**config.mk**
```make
export PLATFORM = asap7
export DESIGN_NAME = mul_div_unit
export DESIGN_NICKNAME = d
export VERILOG_FILES = /design/src/rtl/mdu_pkg.sv /design/src/rtl/cond_negate.sv /design/src/rtl/mul_div_unit.sv
export SDC_FILE = /design/constraint.sdc
export NUM_CORES = 1
export LEC_CHECK = 0
export BUFFER_PORTS_ARGS = -buffer_cell BUFx2_ASAP7_75t_R
export CORE_UTILIZATION = 36
export CORNER = BC
export DETAILED_ROUTE_END_ITERATION = 8
export PLACE_DENSITY = 0.61
export SLEW_MARGIN = 20
export SYNTH_ARGS = -nofsm -noshare
export SYNTH_HDL_FRONTEND = slang
export SYNTH_SLANG_ARGS = --single-unit
```
**constraint.sdc**
```tcl
# times in ps, capacitances in fF
create_clock -name i_clk -period 500 [get_ports i_clk]
set_input_delay 75 -clock i_clk [delete_from_list [all_inputs] [get_ports i_clk]]
set_output_delay 75 -clock i_clk [all_outputs]
set_load 5 [all_outputs]
```
**src/rtl/mdu_pkg.sv**
```systemverilog
// Shared definitions for the HI/LO multiply/divide unit: op codes, FSM states, default width.
package mdu_pkg;

  localparam int unsigned MDU_WIDTH = 32;

  localparam logic [1:0] OP_MULT  = 2'b00;
  localparam logic [1:0] OP_MULTU = 2'b01;
  localparam logic [1:0] OP_DIV   = 2'b10;
  localparam logic [1:0] OP_DIVU  = 2'b11;

  localparam logic [1:0] ST_IDLE = 2'd0;
  localparam logic [1:0] ST_CALC = 2'd1;
  localparam logic [1:0] ST_FIX  = 2'd2;

  function automatic logic op_is_div(input logic [1:0] op);
    return (op == OP_DIV) || (op == OP_DIVU);
  endfunction

  function automatic logic op_is_signed(input logic [1:0] op);
    return (op == OP_MULT) || (op == OP_DIV);
  endfunction

endpackage

```
**src/rtl/cond_negate.sv**
```systemverilog
// Two's-complement negate when en is set, pass-through otherwise.
module cond_negate #(
  parameter int unsigned WIDTH = 32
) (
  input  logic [WIDTH-1:0] data,
  input  logic             en,
  output logic [WIDTH-1:0] result_c
);

  always_comb begin
    result_c = en ? (~data + WIDTH'(1)) : data;
  end

endmodule

```
**src/rtl/mul_div_unit.sv**
```systemverilog
// Iterative HI/LO multiply/divide unit: sign-magnitude core, one radix-2 step per cycle,
// sign fix-up in a final cycle.
module mul_div_unit
  import mdu_pkg::*;
#(
  parameter int unsigned WIDTH = MDU_WIDTH,
  parameter int unsigned CNT_W = $clog2(WIDTH) + 1
) (
  input  logic             i_clk,
  input  logic             i_rst,
  input  logic             i_start,
  input  logic [1:0]       i_op,
  input  logic [WIDTH-1:0] i_op1,
  input  logic [WIDTH-1:0] i_op2,
  input  logic             i_flush,
  input  logic             i_hi_we,
  input  logic             i_lo_we,
  input  logic [WIDTH-1:0] i_wdata,
  output logic             o_busy,
  output logic             o_done,
  output logic [WIDTH-1:0] o_hi,
  output logic [WIDTH-1:0] o_lo,
  output logic             o_dz
);

  logic [1:0]         state, state_nxt;
  logic               accept_c, step_c, fix_c;
  logic [CNT_W-1:0]   cnt;
  logic [2*WIDTH-1:0] acc;
  logic [WIDTH-1:0]   opr;
  logic               is_div_q, neg_a_q, neg_r_q, dz_pend_q;

  logic               div_op_c, s1_c, s2_c, dz_c;
  logic [WIDTH-1:0]   abs1_c, abs2_c;
  logic [WIDTH:0]     mul_sum_c, rem_sh_c, diff_c;
  logic [2*WIDTH-1:0] mul_step_c, div_step_c, prod_fix_c;
  logic [WIDTH-1:0]   quo_fix_c, rem_fix_c;

  logic [WIDTH-1:0]   hi_q, lo_q;
  logic               busy_q, done_q, dz_q;

  // Operand decode at the start cycle
  always_comb begin
    div_op_c = op_is_div(i_op);
    s1_c     = op_is_signed(i_op) & i_op1[WIDTH-1];
    s2_c     = op_is_signed(i_op) & i_op2[WIDTH-1];
    dz_c     = div_op_c & (i_op2 == '0);
  end

  cond_negate #(.WIDTH(WIDTH)) u_abs1 (.data(i_op1), .en(s1_c), .result_c(abs1_c));
  cond_negate #(.WIDTH(WIDTH)) u_abs2 (.data(i_op2), .en(s2_c), .result_c(abs2_c));

  // One shift-add multiply step and one restoring divide step on the accumulator
  always_comb begin
    mul_sum_c  = acc[0] ? ({1'b0, acc[2*WIDTH-1:WIDTH]} + {1'b0, opr})
                        : {1'b0, acc[2*WIDTH-1:WIDTH]};
    mul_step_c = {mul_sum_c, acc[WIDTH-1:1]};
    rem_sh_c   = {acc[2*WIDTH-1:WIDTH], acc[WIDTH-1]};
    diff_c     = rem_sh_c - {1'b0, opr};
    div_step_c = diff_c[WIDTH] ? {rem_sh_c[WIDTH-1:0], acc[WIDTH-2:0], 1'b0}
                               : {diff_c[WIDTH-1:0], acc[WIDTH-2:0], 1'b1};
  end

  cond_negate #(.WIDTH(2*WIDTH)) u_fix_prod (.data(acc), .en(neg_a_q), .result_c(prod_fix_c));
  cond_negate #(.WIDTH(WIDTH)) u_fix_quo (.data(acc[WIDTH-1:0]), .en(neg_a_q), .result_c(quo_fix_c));
  cond_negate #(.WIDTH(WIDTH)) u_fix_rem (.data(acc[2*WIDTH-1:WIDTH]), .en(neg_r_q),
                                          .result_c(rem_fix_c));

  always_ff @(posedge i_clk or posedge i_rst) begin
    if (i_rst) state <= ST_IDLE;
    else       state <= state_nxt;
  end

  // Flush wins over start in IDLE and suppresses the FIX write-back
  always_comb begin
    state_nxt = state;
    accept_c  = 1'b0;
    step_c    = 1'b0;
    fix_c     = 1'b0;
    case (state)
      ST_IDLE: begin
        if (i_start && !i_flush) begin
          state_nxt = ST_CALC;
          accept_c  = 1'b1;
        end
      end
      ST_CALC: begin
        if (i_flush) begin
          state_nxt = ST_IDLE;
        end else begin
          step_c = 1'b1;
          if (cnt == CNT_W'(1)) state_nxt = ST_FIX;
        end
      end
      ST_FIX: begin
        state_nxt = ST_IDLE;
        fix_c     = !i_flush;
      end
      default: state_nxt = ST_IDLE;
    endcase
  end

  // Divide-by-zero preloads the result image and holds it through CALC
  always_ff @(posedge i_clk or posedge i_rst) begin
    if (i_rst) begin
      cnt       <= '0;
      acc       <= '0;
      opr       <= '0;
      is_div_q  <= 1'b0;
      neg_a_q   <= 1'b0;
      neg_r_q   <= 1'b0;
      dz_pend_q <= 1'b0;
    end else if (accept_c) begin
      cnt       <= CNT_W'(WIDTH);
      is_div_q  <= div_op_c;
      neg_r_q   <= s1_c;
      dz_pend_q <= dz_c;
      opr       <= div_op_c ? abs2_c : abs1_c;
      if (dz_c) begin
        neg_a_q <= 1'b0;
        acc     <= {abs1_c, {WIDTH{1'b1}}};
      end else if (div_op_c) begin
        neg_a_q <= s1_c ^ s2_c;
        acc     <= {{WIDTH{1'b0}}, abs1_c};
      end else begin
        neg_a_q <= s1_c ^ s2_c;
        acc     <= {{WIDTH{1'b0}}, abs2_c};
      end
    end else if (step_c) begin
      cnt <= cnt - CNT_W'(1);
      if (!dz_pend_q) acc <= is_div_q ? div_step_c : mul_step_c;
    end else if (state_nxt == ST_IDLE) begin
      cnt <= '0;
    end
  end

  // Architectural HI/LO, direct writes only while idle
  always_ff @(posedge i_clk or posedge i_rst) begin
    if (i_rst) begin
      hi_q   <= '0;
      lo_q   <= '0;
      dz_q   <= 1'b0;
      done_q <= 1'b0;
      busy_q <= 1'b0;
    end else begin
      done_q <= fix_c;
      busy_q <= (state_nxt != ST_IDLE);
      if (fix_c) begin
        if (is_div_q) begin
          hi_q <= rem_fix_c;
          lo_q <= quo_fix_c;
        end else begin
          {hi_q, lo_q} <= prod_fix_c;
        end
        dz_q <= dz_pend_q;
      end else if (state == ST_IDLE) begin
        if (i_hi_we) hi_q <= i_wdata;
        if (i_lo_we) lo_q <= i_wdata;
      end
    end
  end

  assign o_hi   = hi_q;
  assign o_lo   = lo_q;
  assign o_dz   = dz_q;
  assign o_done = done_q;
  assign o_busy = busy_q;

endmodule

```
# Word-level counts from Yosys, hierarchy flattened
# Cells that the tools add are included.
[op_classes]
addsub = 8
multipliers = 0
n_div = 0
magnitude_cmp = 0
eq_ne = 6
shift = 0
n_mux = 35
n_bitwise = 9
reduce_logical = 17
[op_table]
columns = ["operator", "count"]
rows = [
  ["two-way mux 32 bit", 14],
  ["two-way mux 64 bit", 7],
  ["adder 32 x 1 -> 32 bit, second input constant", 4],
  ["NOT 32 bit", 4],
  ["adder 64 x 1 -> 64 bit, second input constant", 1],
  ["NOT 64 bit", 1],
  ["adder 32 x 32 -> 33 bit", 1],
  ["two-way mux 33 bit", 1],
  ["subtractor 33 x 32 -> 33 bit", 1],
  ["logical NOT 32 bit", 1],
  ["two-way mux 6 bit", 3],
  ["nonzero test 2 bit", 5],
  ["== test 2 bit, second input constant", 3],
  ["== test 6 x 1 -> 1 bit, second input constant", 1],
  ["logical NOT 2 bit", 3],
  ["two-way mux 1 bit", 6],
  ["two-way mux 2 bit", 3],
  ["AND reduction 2 bit", 3],
  ["subtractor 6 x 1 -> 6 bit, second input constant", 1],
  ["case mux 2 bit (2 select lines)", 1],
  ["AND 1 bit", 3],
  ["nonzero test 3 bit", 1],
  ["== test 2 x 1 -> 1 bit, second input constant", 1],
  ["logical OR 1 bit", 2],
  ["other kinds (4)", 4],
]
[word_totals]
reg_bits = 175
latchBits = 0
ram_bits = 0
romBits = 0
input_bits = 104
out_inout_bits = 67
wordCells = 88
n_memories = 0

# Depth between registers and ports, before layout
# Gate-level depths: netlist of run 1.
[depth]
word_depth = 8
mapped_depth = 15
depth_no_buf = 13

# Cells and area by module
# A second synthesis of run 1 with hierarchy kept.
[unflattened]
hier_cells = 2878
area_unflattened_um2 = 345.881
[modules_own_cells]
columns = ["mod", "n_inst", "cells_each", "area_each_um2"]
rows = [
  ["mul_div_unit", 1, 2204, 264.467],
  ["cond_negate (u_abs1 ...)", 4, 108, 13.312],
  ["cond_negate (u_fix_prod)", 1, 242, 28.169],
]

# Least setup slack after synthesis of run 1
# No wires, ideal clock.
[synth_path]
kind = "input -> register"
from = "input port i_op2[4]"
to = "register acc[0]"
arrival_ps = 380.5
setup_slack_ps = 105.0
stages = 12
path_buffers = 1
path_cell_list = "OR5x1 > OR5x1 > OR4x1 > OR4x1 > OR4x2 > OR3x1 > BUFx3 > AND2x4 > OA211x2 > OA21x2 > AO21x1 > INVx2"
[synth_between]
elab_chain_len = 4
[synth_lines]
columns = ["element", "line", "rtl"]
rows = [
  ["from (decl)", "mul_div_unit.sv:14", "input logic [WIDTH-1:0] i_op2,"],
  ["logical NOT 32 bit", "mul_div_unit.sv:47", "dz_c = div_op_c & (i_op2 == '0);"],
  ["AND 1 bit", "mul_div_unit.sv:47", ""],
  ["two-way mux 64 bit", "mul_div_unit.sv:119", "if (dz_c) begin"],
  ["two-way mux 64 bit", "mul_div_unit.sv:113", "end else if (accept_c) begin"],
  ["to (signal assigned)", "mul_div_unit.sv:121", "acc <= {abs1_c, {WIDTH{1'b1}}};"],
  ["to (signal assigned)", "mul_div_unit.sv:124", "acc <= {{WIDTH{1'b0}}, abs1_c};"],
  ["to (signal assigned)", "mul_div_unit.sv:127", "acc <= {{WIDTH{1'b0}}, abs2_c};"],
  ["to (decl)", "mul_div_unit.sv:29", "logic [2*WIDTH-1:0] acc;"],
]
# No other way between the ends.
# A chain may end at the register's enable or synchronous reset.

# Worst setup path in the final report of run 1
[layout_path]
from = "register acc[37]"
to = "register acc[32]"
[layout_between]
elab_chain_len = 6
[layout_lines]
columns = ["element", "line", "rtl"]
rows = [
  ["subtractor 33 x 32 -> 33 bit", "mul_div_unit.sv:59", "diff_c = rem_sh_c - {1'b0, opr};"],
  ["two-way mux 64 bit", "mul_div_unit.sv:60", "div_step_c = diff_c[WIDTH] ? {rem_sh_c[WIDTH-1:0], acc[WIDTH-2:0], 1'b0}"],
  ["two-way mux 64 bit (2 in a row)", "mul_div_unit.sv:131", "if (!dz_pend_q) acc <= is_div_q ? div_step_c : mul_step_c;"],
  ["two-way mux 64 bit", "mul_div_unit.sv:129", "end else if (step_c) begin"],
  ["two-way mux 64 bit", "mul_div_unit.sv:113", ""],
]
# No other way between the ends. The select of a mux whose other input is x is not followed.

==> results of run 1 <==
-- power breakdown --
part | switching [mW] | internal, mW | total [mW]
Combinational | 1.67 | 2.14 | 3.81
Sequential | 0.365 | 0.715 | 1.08
Clock | 0.300 | 0.340 | 0.640
Total | 2.34 | 3.19 | 5.53
-- layer usage --
metal	part of all wire	GRT usage	routed length [um]	vias to the layer above
M6	0.00012	0	1	2
M4	0.11	0.0307	944	162
M5	0.023	0.0244	195	4
M2	0.37	0.259	3080	12900
M3	0.49	0.228	4120	1665
M7	0.00096	0	8	-
M1	-	-	-	7963
-- flip-flops by register name (all words and copies together), names as in the netlist --
register	cells
o_done	1
neg_a_q	1
neg_r_q	1
cnt	6
o_lo	32
o_dz	1
state	2
o_hi	32
opr	32
acc	64
is_div_q	1
o_busy	1
dz_pend_q	1
-- cell families after synthesis --
family                     Yosys count
AOI/OAI and AO/OA                  717
DFF                                175
buffers and inverters              367
other                                1
and+or+nand+nor                    612
adders and majority gates           43
xor gates and xnor gates           291
-- path summary, 6_finish.rpt --
path / end
max: acc[32]$_DFFE_PP0P_
min in group i_clk: o_hi[6]$_DFFE_PP0P_
max in group asynchronous: o_busy$_DFF_PP0_
min: o_hi[22]$_DFFE_PP0P_
min reg2reg: acc[20]$_DFFE_PP0P_
max reg2reg: acc[32]$_DFFE_PP0P_
-- final cells by class --
type                    instances  area share
repair buffers                216      0.0547
clock buffers                  17      0.0175
inverters                     183      0.0266
multi-input cells            1663       0.619
clock inverters                15      0.0136
flip-flops and latches        175       0.219
well taps                     256      0.0246
tie cells                     175      0.0252
-- critical path, cell delays in order (launching register included) --
cell and delay [ps]:
DFFASRHQNx1 84, XNOR2x2 38, AND4x1 21, OA211x2 21, OA211x2 20, AO211x2 22, AND5x1 34, NOR3x1 34
NOR2x1 66, OR4x1 25, AND4x1 22, AO221x1 15
-- through the flow --
step	setup WS, ps	utilization	hold WS, ps	cells	power, mW
floorplan	95.4	-	40.7	2380	4.38
global placement	41.8	0.386	47.0	2668	4.83
detailed placement	35.9	0.386	47.0	2668	4.85
CTS	78.5	0.398	23.5	2700	5.50
global route	64.4	0.398	22.8	2700	5.68
finish	72.9	0.398	25.1	2700	5.53
-- placed cells by master (no fill, tap or decap), drive strengths merged, types with 19 or more instances in the layout --
cell / count
DFFASRHQN: 175
AND3: 67
OR4: 22
OA22: 19
NAND2: 141
AND4: 39
MAJ: 41
AOI21: 66
BUF: 233
AO21: 208
AOI22: 22
OA211: 139
NOR2: 32
OA21: 148
OR2: 71
AND2: 153
TIEHI: 175
XNOR2: 246
OAI21: 20
AO221: 27
XOR2: 45
INV: 187
OR3: 68
==> run_summary.xml, run 1 <==
<?xml version="1.0" encoding="UTF-8"?>
<metrics>
  <group name="outcome">
    <metric name="outcome" unit="">complete, no violations</metric>
  </group>
  <group name="drt">
    <metric name="antenna_violating_nets_post_route" unit="">0</metric>
    <metric name="drt_first_pass_iters" unit="">4</metric>
    <metric name="first_iter_violations" unit="">560</metric>
    <metric name="drc" unit="">0</metric>
    <metric name="postRouteWirelength" unit="um">8350</metric>
    <metric name="post_drt_via_cell_ratio" unit="">8.41</metric>
    <metric name="detailroute.via_count" unit="">22700</metric>
    <metric name="avgRoutedWirePerCell" unit="um">3.09</metric>
  </group>
  <group name="cts">
    <metric name="cts.repair.resized" unit="">0</metric>
    <metric name="cts_tree" unit="">built</metric>
    <metric name="clk-insertion-delay-late" unit="ps">67</metric>
    <metric name="post_cts_setup_buffers" unit="">0</metric>
    <metric name="numCtsBuffers" unit="">17</metric>
    <metric name="cts-hold-fix-buffers" unit="">0</metric>
    <metric name="cell_chosen_for_the_clock_root" unit="">BUFx8</metric>
    <metric name="sink_count" unit="">175</metric>
    <metric name="clock_path_buffers" unit="">2</metric>
    <metric name="ctsHtreeMaxLevel" unit="">4</metric>
    <metric name="clkSlewWorstSetupHoldPaths" unit="ps">14</metric>
  </group>
  <group name="final_layout">
    <metric name="post_route_cells_drive_above_1_share" unit="">0.468</metric>
    <metric name="fillers" unit="">3757</metric>
    <metric name="design_area" unit="sq um">303</metric>
    <metric name="nets" unit="">2537</metric>
    <metric name="multi_input_comb_area" unit="sq um">188</metric>
    <metric name="number_of_diodes_added_for_antenna_fixing" unit="">0</metric>
    <metric name="areaGrowthSynthToFinish" unit="%">10.0</metric>
    <metric name="seq_area" unit="sq um">66.3</metric>
  </group>
  <group name="yosys">
    <metric name="synth_adder_area_share" unit="">0.0210</metric>
    <metric name="yosys.area.top_type_share" unit="">0.241</metric>
    <metric name="syn_area" unit="sq um">276</metric>
    <metric name="synth_xor_xnor_area_share" unit="">0.169</metric>
    <metric name="synth.ff_latch_count" unit="">175</metric>
    <metric name="synth-simple-area-share" unit="">0.200</metric>
    <metric name="asyncSetResetFlopFracSynth" unit="">1.00</metric>
    <metric name="combinational_family_with_the_most_area_after_synthesis" unit="">compound AO/OA/AOI/OAI gates</metric>
    <metric name="synth-compound-area-share" unit="">0.291</metric>
    <metric name="synth_top_cells_by_area" unit="">DFFASRHQNx1, XNOR2x2, AO21x1</metric>
    <metric name="synthFlopType" unit="">DFFASRHQNx1</metric>
    <metric name="post-synth-top-area-cell" unit="">DFFASRHQNx1</metric>
    <metric name="synthMostInstantiatedCell" unit="">XNOR2x2</metric>
    <metric name="ys_warn_count" unit="">1</metric>
    <metric name="synthDistinctLibCells" unit="">44</metric>
    <metric name="synth_seq_area_share" unit="">0.241</metric>
    <metric name="post_synth_inst_count" unit="">2206</metric>
    <metric name="avgSynthCellArea" unit="sq um">0.125</metric>
    <metric name="synth_top_cells_by_count" unit="">XNOR2x2, AO21x1, INVx1</metric>
  </group>
  <group name="floorplanning">
    <metric name="die_width" unit="um">29.7</metric>
    <metric name="number_of_rows_in_the_core_area" unit="">102</metric>
    <metric name="start_util" unit="">0.362</metric>
    <metric name="fp.dieH" unit="um">29.7</metric>
    <metric name="core_region_area" unit="sq um">761</metric>
    <metric name="floorplan.io_pins" unit="">171</metric>
    <metric name="floorplan.die_area" unit="sq um">881</metric>
  </group>
  <group name="timing">
    <metric name="fin_worst_skew" unit="ps">9.22</metric>
    <metric name="timing.setup.tns" unit="ps">0</metric>
    <metric name="setup_repair_after_global_routing_missed_its_margin" unit="">no</metric>
    <metric name="setup_viol" unit="">0</metric>
    <metric name="timing.fmax" unit="MHz">2340</metric>
    <metric name="finalHoldViolCount" unit="">0</metric>
    <metric name="post-route-min-period" unit="ps">427</metric>
    <metric name="final_max_slew_viol_count" unit="">0</metric>
    <metric name="worst-slew-pin-transition" unit="ps">198</metric>
    <metric name="max_slew_margin" unit="">0.382</metric>
    <metric name="final.period_utilization" unit="">0.854</metric>
  </group>
  <group name="pwr">
    <metric name="vdd_drop_max" unit="mV">6.04</metric>
    <metric name="cellLeakagePower" unit="nW">185</metric>
    <metric name="power_density" unit="nW/um^2">18200</metric>
  </group>
  <group name="global_routing">
    <metric name="grt_start_max_net_pins" unit="">72</metric>
    <metric name="first_global_vias" unit="">19700</metric>
    <metric name="grt_first_pass_wirelength" unit="um">12100</metric>
    <metric name="grtUsageTotal" unit="">0.111</metric>
    <metric name="global_route.overflow_total" unit="">0</metric>
  </group>
  <group name="min_path">
    <metric name="hp-class" unit="">input port to async pin</metric>
  </group>
  <group name="placement">
    <metric name="placed_area" unit="sq um">294</metric>
    <metric name="dp_hpwl" unit="um">6420</metric>
    <metric name="globalplace.congestion" unit="">0.595</metric>
    <metric name="port_buffers" unit="">170</metric>
  </group>
  <group name="critical_path">
    <metric name="reg2reg_launch_point" unit="">acc[37]$_DFFE_PP0P_</metric>
    <metric name="criticalPathCategory" unit="">register to register</metric>
    <metric name="worst_setup_path_start_kind" unit="">register</metric>
    <metric name="critPathCaptureType" unit="">register</metric>
    <metric name="reg2regPathDepth" unit="">11</metric>
    <metric name="endpoint_arrival_time_on_the_critical_path" unit="ps">474</metric>
    <metric name="worstPathMaxFanout" unit="">14</metric>
    <metric name="cp-startpoint" unit="">acc[37]$_DFFE_PP0P_</metric>
    <metric name="endpoint_required_time_on_the_critical_path" unit="ps">547</metric>
    <metric name="r2r_setup_slack" unit="ps">73</metric>
  </group>
  <group name="run">
    <metric name="max_cap_viol" unit="">0</metric>
  </group>
</metrics>
No activity file was read; power rests on OpenSTA's default activity.
==> run 2: changes to the inputs <==
--- a/config.mk
+++ b/config.mk
@@ -9,7 +9,7 @@
 export CORE_UTILIZATION = 36
 export CORNER = BC
 export DETAILED_ROUTE_END_ITERATION = 8
-export PLACE_DENSITY = 0.61
+export PLACE_DENSITY = 0.62
 export SLEW_MARGIN = 20
 export SYNTH_ARGS = -nofsm -noshare
 export SYNTH_HDL_FRONTEND = slang
==> constraint.sdc (replaced) <==
# times in ps, capacitances in fF
create_clock -name i_clk -period 380 [get_ports i_clk]
set_input_delay 57 -clock i_clk [delete_from_list [all_inputs] [get_ports i_clk]]
set_output_delay 57 -clock i_clk [all_outputs]
set_load 5 [all_outputs]
==> run_summary.xml, run 2 (synthesis results as in run 1) <==
<?xml version="1.0" encoding="UTF-8"?>
<metrics>
  <group name="timing">
    <metric name="setup_viol" unit="">0</metric>
    <metric name="finalHoldViolCount" unit="">0</metric>
    <metric name="max_slew_margin" unit="">0.589</metric>
    <metric name="timing.fmax" unit="MHz">2680</metric>
    <metric name="final.period_utilization" unit="">0.982</metric>
    <metric name="worst-slew-pin-transition" unit="ps">132</metric>
    <metric name="fin_worst_skew" unit="ps">8.64</metric>
    <metric name="post-route-min-period" unit="ps">373</metric>
    <metric name="worst_hold_slack" unit="ps">13.5</metric>
    <metric name="setup_repair_after_global_routing_missed_its_margin" unit="">no</metric>
    <metric name="final_max_slew_viol_count" unit="">0</metric>
  </group>
  <group name="drt">
    <metric name="post_drt_via_cell_ratio" unit="">8.32</metric>
    <metric name="avgRoutedWirePerCell" unit="um">3.06</metric>
    <metric name="antenna_violating_nets_post_route" unit="">0</metric>
    <metric name="drc" unit="">0</metric>
    <metric name="detailroute.via_count" unit="">23300</metric>
    <metric name="first_iter_violations" unit="">612</metric>
    <metric name="postRouteWirelength" unit="um">8560</metric>
    <metric name="drt_first_pass_iters" unit="">5</metric>
  </group>
  <group name="final_layout">
    <metric name="fillers" unit="">3806</metric>
    <metric name="registers.top_by_ff_count" unit="">acc</metric>
    <metric name="post_route_cells_drive_above_1_share" unit="">0.490</metric>
    <metric name="final_core_util" unit="">0.410</metric>
    <metric name="largest_register_ff_count" unit="">64</metric>
    <metric name="commonest_cells_after_routing_fill_and_taps_aside" unit="">XNOR2x2, AO21x1, INVx1</metric>
    <metric name="number_of_diodes_added_for_antenna_fixing" unit="">0</metric>
    <metric name="areaGrowthSynthToFinish" unit="%">13.3</metric>
    <metric name="multi_input_comb_area" unit="sq um">188</metric>
    <metric name="nets" unit="">2638</metric>
    <metric name="most_common_cell_after_layout_fill_and_taps_aside" unit="">XNOR2x2</metric>
    <metric name="seq_area" unit="sq um">66.3</metric>
  </group>
  <group name="global_routing">
    <metric name="grt_first_pass_wirelength" unit="um">12300</metric>
    <metric name="first_global_vias" unit="">20400</metric>
    <metric name="grtUsageTotal" unit="">0.113</metric>
    <metric name="grt_start_max_net_pins" unit="">65</metric>
    <metric name="global_route.overflow_total" unit="">0</metric>
  </group>
  <group name="floorplanning">
    <metric name="core_region_area" unit="sq um">761</metric>
    <metric name="die_width" unit="um">29.7</metric>
    <metric name="number_of_rows_in_the_core_area" unit="">102</metric>
    <metric name="fp.dieH" unit="um">29.7</metric>
    <metric name="floorplan.die_area" unit="sq um">881</metric>
    <metric name="start_util" unit="">0.362</metric>
    <metric name="floorplan.io_pins" unit="">171</metric>
  </group>
  <group name="placement">
    <metric name="port_buffers" unit="">170</metric>
    <metric name="globalplace.congestion" unit="">0.618</metric>
    <metric name="dp_hpwl" unit="um">6790</metric>
  </group>
  <group name="pwr">
    <metric name="cellLeakagePower" unit="nW">195</metric>
    <metric name="vdd_drop_max" unit="mV">7.72</metric>
    <metric name="comb_power_share" unit="">0.718</metric>
    <metric name="p_sw_frac" unit="">0.413</metric>
    <metric name="cellInternalPower" unit="mW">4.37</metric>
    <metric name="seq_pwr_share" unit="">0.168</metric>
    <metric name="net-switching-power" unit="mW">3.08</metric>
    <metric name="power_density" unit="nW/um^2">23900</metric>
    <metric name="pwr-share-clk" unit="">0.114</metric>
  </group>
  <group name="cts">
    <metric name="clkSlewWorstSetupHoldPaths" unit="ps">12</metric>
    <metric name="ctsHtreeMaxLevel" unit="">4</metric>
    <metric name="sink_count" unit="">175</metric>
    <metric name="cts_tree" unit="">built</metric>
    <metric name="clock_path_buffers" unit="">2</metric>
    <metric name="cts.repair.resized" unit="">0</metric>
    <metric name="cell_chosen_for_the_clock_root" unit="">BUFx8</metric>
    <metric name="clk-insertion-delay-late" unit="ps">67</metric>
    <metric name="numCtsBuffers" unit="">17</metric>
  </group>
  <group name="critical_path">
    <metric name="worstPathMaxFanout" unit="">10</metric>
    <metric name="reg2regPathDepth" unit="">12</metric>
    <metric name="criticalPathCategory" unit="">register to register</metric>
    <metric name="critPathCaptureType" unit="">register</metric>
    <metric name="endpoint_required_time_on_the_critical_path" unit="ps">439</metric>
    <metric name="worst_setup_path_start_kind" unit="">register</metric>
    <metric name="endpoint_arrival_time_on_the_critical_path" unit="ps">432</metric>
  </group>
  <group name="outcome">
    <metric name="outcome" unit="">complete, no violations</metric>
  </group>
  <group name="run">
    <metric name="max_cap_viol" unit="">0</metric>
  </group>
  <group name="min_path">
    <metric name="hp-class" unit="">input port to async pin</metric>
  </group>
</metrics>
## run 2: cell count changes in the layout (fill, tap and decap cells not counted), moves of 2 or more
| cell | previous run | this run |
|---|---|---|
| BUFx3 | 43 | 127 |
| BUFx6f | 3 | 18 |
| CKINVDCx8 | 6 | 2 |
| BUFx12 | 0 | 2 |
| BUFx8 | 1 | 3 |
| CKINVDCx6p67 | 5 | 3 |
| INVx5 | 1 | 3 |
## run 2: worst paths after layout
path	startpoint	to	slack, ps
min reg2reg	opr[28]$_DFFE_PP0P_	opr[28]$_DFFE_PP0P_	43
max in group asynchronous	i_rst	opr[30]$_DFFE_PP0P_	236
min	i_rst	o_hi[31]$_DFFE_PP0P_	13
min in group i_clk	i_wdata[11]	o_hi[11]$_DFFE_PP0P_	20
max	acc[34]$_DFFE_PP0P_	acc[59]$_DFFE_PP0P_	7
max reg2reg	acc[34]$_DFFE_PP0P_	acc[59]$_DFFE_PP0P_	7
## run 2: power groups by stage
stage          clock network (mW)  logic [mW]  registers (mW)
4_1_cts                     0.852        5.31            1.25
5_1_grt                     0.876        5.50            1.27
2_1_floorplan                   0        4.64            1.12
6_report                    0.849        5.35            1.25
3_3_place_gp                    0        5.26            1.26
3_5_place_dp                    0        5.29            1.26
## run 2: critical path: stages (launching register included)
cell	delay, ps
DFFASRHQNx1	66
INVx1	35
AND2x2	24
OA211x2	21
OA211x2	20
AO211x2	21
AND5x1	35
OA21x2	30
NOR2x1	16
BUFx3	25
OR3x1	23
AO33x2	28
OA22x2	19
## run 2: timing repair
| item | in CTS | in global routing |
|---|---|---|
| setup endpoints to repair | 0 | 1 |
| setup buffers | 0 | 1 |
| endpoints found under the hold margin | 0 | 3 |
| hold buffers | 0 | 1 |
## run 2: routing by layer
metal | share of wire | track usage | vias to the layer above | wire, um
M3 | 0.49 | 0.233 | 1823 | 4220
M1 | - | - | 8165 | -
M5 | 0.026 | 0.0251 | 12 | 220
M6 | 0.0021 | 0.00181 | 0 | 18
M2 | 0.36 | 0.261 | 13100 | 3050
M4 | 0.12 | 0.0322 | 210 | 1050
M7 | 0 | 0 | - | 0
## run 2: final cells by class
| class | instances | share of cell area |
|---|---|---|
| Tap cell | 256 | 0.0239 |
| Multi-Input combinational cell | 1663 | 0.601 |
| Timing Repair Buffer | 317 | 0.0849 |
| Inverter | 183 | 0.0258 |
| Clock buffer | 21 | 0.0196 |
| Sequential cell | 175 | 0.212 |
| Clock inverter | 11 | 0.00793 |
| Tie cell | 175 | 0.0245 |
## run 2: through the flow
step | instance area (sq um) | setup slack, ps | TNS, ps | instances | power, mW
after floorplan | 283 | 2.99 | 0 | 2380 | 5.75
after CTS | 312 | 10.7 | 0 | 2798 | 7.41
final | 312 | 6.89 | 0 | 2801 | 7.45
after detailed placement | 303 | -1.33 | -1.33 | 2766 | 6.55
after global placement | 303 | 0.0294 | 0 | 2766 | 6.52
after global routing | 312 | 0.225 | 0 | 2801 | 7.65
==> run 3: changes to the inputs <==
--- a/config.mk
+++ b/config.mk
@@ -13,4 +13,6 @@
 export SLEW_MARGIN = 20
 export SYNTH_ARGS = -nofsm -noshare
 export SYNTH_HDL_FRONTEND = slang
+export SYNTH_HIERARCHICAL = 1
+export SYNTH_MINIMUM_KEEP_SIZE = 0
 export SYNTH_SLANG_ARGS = --single-unit
==> run_summary.xml, run 3 <==
<?xml version="1.0" encoding="UTF-8"?>
<metrics>
  <group name="outcome">
    <metric name="outcome" unit="">complete, no violations</metric>
  </group>
  <group name="critical_path">
    <metric name="worstReg2RegEnd" unit="">acc[50]$_DFFE_PP0P_</metric>
    <metric name="criticalPathCategory" unit="">register to register</metric>
    <metric name="endpoint_arrival_time_on_the_critical_path" unit="ps">435</metric>
    <metric name="critical-path-top-delay-family" unit="">compound AO/OA/AOI/OAI gates</metric>
    <metric name="worstPathMaxFanout" unit="">34</metric>
    <metric name="reg2reg_launch_point" unit="">opr[1]$_DFFE_PP0P_</metric>
    <metric name="endpoint_required_time_on_the_critical_path" unit="ps">439</metric>
    <metric name="worst_setup_path_start_kind" unit="">register</metric>
    <metric name="critPathCaptureType" unit="">register</metric>
    <metric name="critical_path.max_stage_delay" unit="ps">46</metric>
    <metric name="reg2regPathDepth" unit="">12</metric>
    <metric name="worstPathCellList" unit="">INVx1 &gt; FAx1 &gt; MAJx2 &gt; OA21x2 &gt; AO21x2 &gt; AO221x1 &gt; AOI21x1 &gt; XNOR2x2 &gt; BUFx6f &gt; OR4x1 &gt; OA211x2 &gt; AO32x1</metric>
    <metric name="timing.critical_path.slowest_stage_cell" unit="">DFFASRHQNx1</metric>
    <metric name="worstPathBufferInverterCount" unit="">2</metric>
    <metric name="r2r_setup_slack" unit="ps">4</metric>
  </group>
  <group name="pwr">
    <metric name="power.total" unit="mW">8.23</metric>
    <metric name="vdd_drop_max" unit="mV">8.47</metric>
    <metric name="net-switching-power" unit="mW">3.70</metric>
    <metric name="comb_power_share" unit="">0.749</metric>
    <metric name="power_density" unit="nW/um^2">21700</metric>
    <metric name="cellInternalPower" unit="mW">4.53</metric>
    <metric name="p_sw_frac" unit="">0.449</metric>
    <metric name="seq_pwr_share" unit="">0.148</metric>
    <metric name="cellLeakagePower" unit="nW">242</metric>
    <metric name="pwr-share-clk" unit="">0.102</metric>
  </group>
  <group name="final_layout">
    <metric name="commonest_cells_after_routing_fill_and_taps_aside" unit="">INVx1, AO21x1, NAND2x1</metric>
    <metric name="design_area" unit="sq um">378</metric>
    <metric name="nets" unit="">3260</metric>
    <metric name="areaGrowthSynthToFinish" unit="%">9.43</metric>
    <metric name="most_common_cell_after_layout_fill_and_taps_aside" unit="">INVx1</metric>
    <metric name="multi_input_comb_area" unit="sq um">251</metric>
    <metric name="fillers" unit="">4909</metric>
    <metric name="final_core_util" unit="">0.397</metric>
    <metric name="number_of_diodes_added_for_antenna_fixing" unit="">0</metric>
    <metric name="largest_register_ff_count" unit="">64</metric>
    <metric name="seq_area" unit="sq um">66.3</metric>
    <metric name="registers.top_by_ff_count" unit="">acc</metric>
    <metric name="post_route_cells_drive_above_1_share" unit="">0.429</metric>
  </group>
  <group name="yosys">
    <metric name="synthDistinctLibCells" unit="">53</metric>
    <metric name="yosys.area.top_type_share" unit="">0.192</metric>
    <metric name="avgSynthCellArea" unit="sq um">0.120</metric>
    <metric name="synth_top_cells_by_count" unit="">INVx1, AO21x1, NAND2x1</metric>
    <metric name="synth_adder_area_share" unit="">0.0126</metric>
    <metric name="synth-compound-area-share" unit="">0.282</metric>
    <metric name="syn_area" unit="sq um">346</metric>
    <metric name="synth_seq_area_share" unit="">0.192</metric>
    <metric name="combinational_family_with_the_most_area_after_synthesis" unit="">compound AO/OA/AOI/OAI gates</metric>
    <metric name="ys_warn_count" unit="">37</metric>
    <metric name="synth-simple-area-share" unit="">0.267</metric>
    <metric name="post_synth_inst_count" unit="">2878</metric>
    <metric name="asyncSetResetFlopFracSynth" unit="">1.00</metric>
    <metric name="synthFlopType" unit="">DFFASRHQNx1</metric>
    <metric name="synth_top_cells_by_area" unit="">DFFASRHQNx1, XNOR2x2, XOR2x2</metric>
    <metric name="post-synth-top-area-cell" unit="">DFFASRHQNx1</metric>
    <metric name="synthMostInstantiatedCell" unit="">INVx1</metric>
    <metric name="synth_xor_xnor_area_share" unit="">0.165</metric>
    <metric name="synth.ff_latch_count" unit="">175</metric>
  </group>
  <group name="placement">
    <metric name="placed_area" unit="sq um">369</metric>
    <metric name="port_buffers" unit="">170</metric>
    <metric name="globalplace.congestion" unit="">0.646</metric>
    <metric name="dp_hpwl" unit="um">8030</metric>
  </group>
  <group name="timing">
    <metric name="final_max_slew_viol_count" unit="">0</metric>
    <metric name="fin_worst_skew" unit="ps">7.69</metric>
    <metric name="worst-slew-pin-transition" unit="ps">272</metric>
    <metric name="timing.setup.tns" unit="ps">0</metric>
    <metric name="setup_viol" unit="">0</metric>
    <metric name="max_slew_margin" unit="">0.150</metric>
    <metric name="timing.fmax" unit="MHz">2660</metric>
    <metric name="final.period_utilization" unit="">0.989</metric>
    <metric name="setup_repair_after_global_routing_missed_its_margin" unit="">no</metric>
    <metric name="worst_hold_slack" unit="ps">0.985</metric>
    <metric name="finalHoldViolCount" unit="">0</metric>
    <metric name="post-route-min-period" unit="ps">376</metric>
  </group>
  <group name="drt">
    <metric name="drt_first_pass_iters" unit="">4</metric>
    <metric name="first_iter_violations" unit="">670</metric>
    <metric name="detailroute.via_count" unit="">28900</metric>
    <metric name="antenna_violating_nets_post_route" unit="">0</metric>
    <metric name="postRouteWirelength" unit="um">10400</metric>
    <metric name="drc" unit="">0</metric>
    <metric name="avgRoutedWirePerCell" unit="um">3.01</metric>
    <metric name="post_drt_via_cell_ratio" unit="">8.36</metric>
  </group>
  <group name="cts">
    <metric name="sink_count" unit="">175</metric>
    <metric name="post_cts_setup_buffers" unit="">0</metric>
    <metric name="cts-hold-fix-buffers" unit="">0</metric>
    <metric name="cell_chosen_for_the_clock_root" unit="">BUFx8</metric>
    <metric name="cts.repair.resized" unit="">0</metric>
    <metric name="clk-insertion-delay-late" unit="ps">66</metric>
    <metric name="ctsHtreeMaxLevel" unit="">4</metric>
    <metric name="cts_tree" unit="">built</metric>
    <metric name="clkSlewWorstSetupHoldPaths" unit="ps">13</metric>
    <metric name="clock_path_buffers" unit="">2</metric>
    <metric name="numCtsBuffers" unit="">17</metric>
  </group>
  <group name="global_routing">
    <metric name="global_route.overflow_total" unit="">0</metric>
    <metric name="grtUsageTotal" unit="">0.113</metric>
    <metric name="grt_start_max_net_pins" unit="">112</metric>
    <metric name="first_global_vias" unit="">24400</metric>
    <metric name="grt_first_pass_wirelength" unit="um">15100</metric>
  </group>
  <group name="run">
    <metric name="max_cap_viol" unit="">0</metric>
  </group>
  <group name="floorplanning">
    <metric name="start_util" unit="">0.363</metric>
    <metric name="number_of_rows_in_the_core_area" unit="">114</metric>
    <metric name="core_region_area" unit="sq um">952</metric>
    <metric name="die_width" unit="um">33.0</metric>
    <metric name="floorplan.die_area" unit="sq um">1090</metric>
    <metric name="floorplan.io_pins" unit="">171</metric>
    <metric name="fp.dieH" unit="um">33.0</metric>
  </group>
  <group name="min_path">
    <metric name="hp-class" unit="">input port to async pin</metric>
  </group>
</metrics>
==> run 3: worst register-to-register path, stage by stage, from the launching register on <==
cell	delay, ps
DFFASRHQNx1	46
INVx1	27
FAx1	31
MAJx2	27
OA21x2	19
AO21x2	23
AO221x1	30
AOI21x1	21
XNOR2x2	30
BUFx6f	23
OR4x1	42
OA211x2	28
AO32x1	22
==> run 3: layout make-up <==
class                   count  area share
clock inverters            14     0.00940
flip-flops and latches    175       0.175
inverters                 272      0.0323
well taps                 286      0.0220
multi-input cells        2226       0.664
clock buffers              18      0.0146
tie cells                 175      0.0202
repair buffers            287      0.0619
==> run 3: worst max path at each step <==
| stage | startpoint | end | slack [ps] | depth (start not counted) |
|---|---|---|---|---|
| floorplan | opr[0]$_DFFE_PP0P_ | acc[53]$_DFFE_PP0P_ | 26 | 14 |
| detailed placement | opr[1]$_DFFE_PP0P_ | acc[50]$_DFFE_PP0P_ | 18 | 12 |
| global route | opr[1]$_DFFE_PP0P_ | acc[50]$_DFFE_PP0P_ | 2 | 12 |
| finish | opr[1]$_DFFE_PP0P_ | acc[50]$_DFFE_PP0P_ | 4 | 12 |
| CTS | opr[1]$_DFFE_PP0P_ | acc[50]$_DFFE_PP0P_ | 14 | 12 |
| global placement | opr[1]$_DFFE_PP0P_ | acc[50]$_DFFE_PP0P_ | 23 | 12 |
==> run 3: metal layers <==
metal / track usage / up-vias / routed length [um]
M2: 0.273 / 16300 / 4010
M1: - / 10400 / -
M7: 0 / - / 0
M4: 0.0259 / 150 / 1090
M6: 0 / 0 / 0
M5: 0.0190 / 2 / 195
M3: 0.229 / 1940 / 5110
==> run 3: per-stage QoR <==
stage | setup WS (ps) | cells
finish | 4.21 | 3453
global route | 2.11 | 3453
CTS | 13.5 | 3453
detailed placement | 18.4 | 3421
global placement | 22.6 | 3421
floorplan | 26.1 | 3052
==> run 3: cells by family (layout without fill, tap and decap cells) <==
logic type,after synthesis,count (layout)
simple gates,988,988
compound gates,853,853
buf+inv,476,591
xor+xnor,353,353
flops,175,175
fa+ha+maj,32,32
other cells,1,175
==> run 3: power groups by stage <==
stage | Clock, mW | Combinational [mW] | Sequential, mW
4_1_cts | 0.850 | 6.10 | 1.21
3_3_place_gp | 0 | 6.08 | 1.23
3_5_place_dp | 0 | 6.08 | 1.23
5_1_grt | 0.874 | 6.35 | 1.23
6_report | 0.843 | 6.17 | 1.22
2_1_floorplan | 0 | 5.42 | 1.10
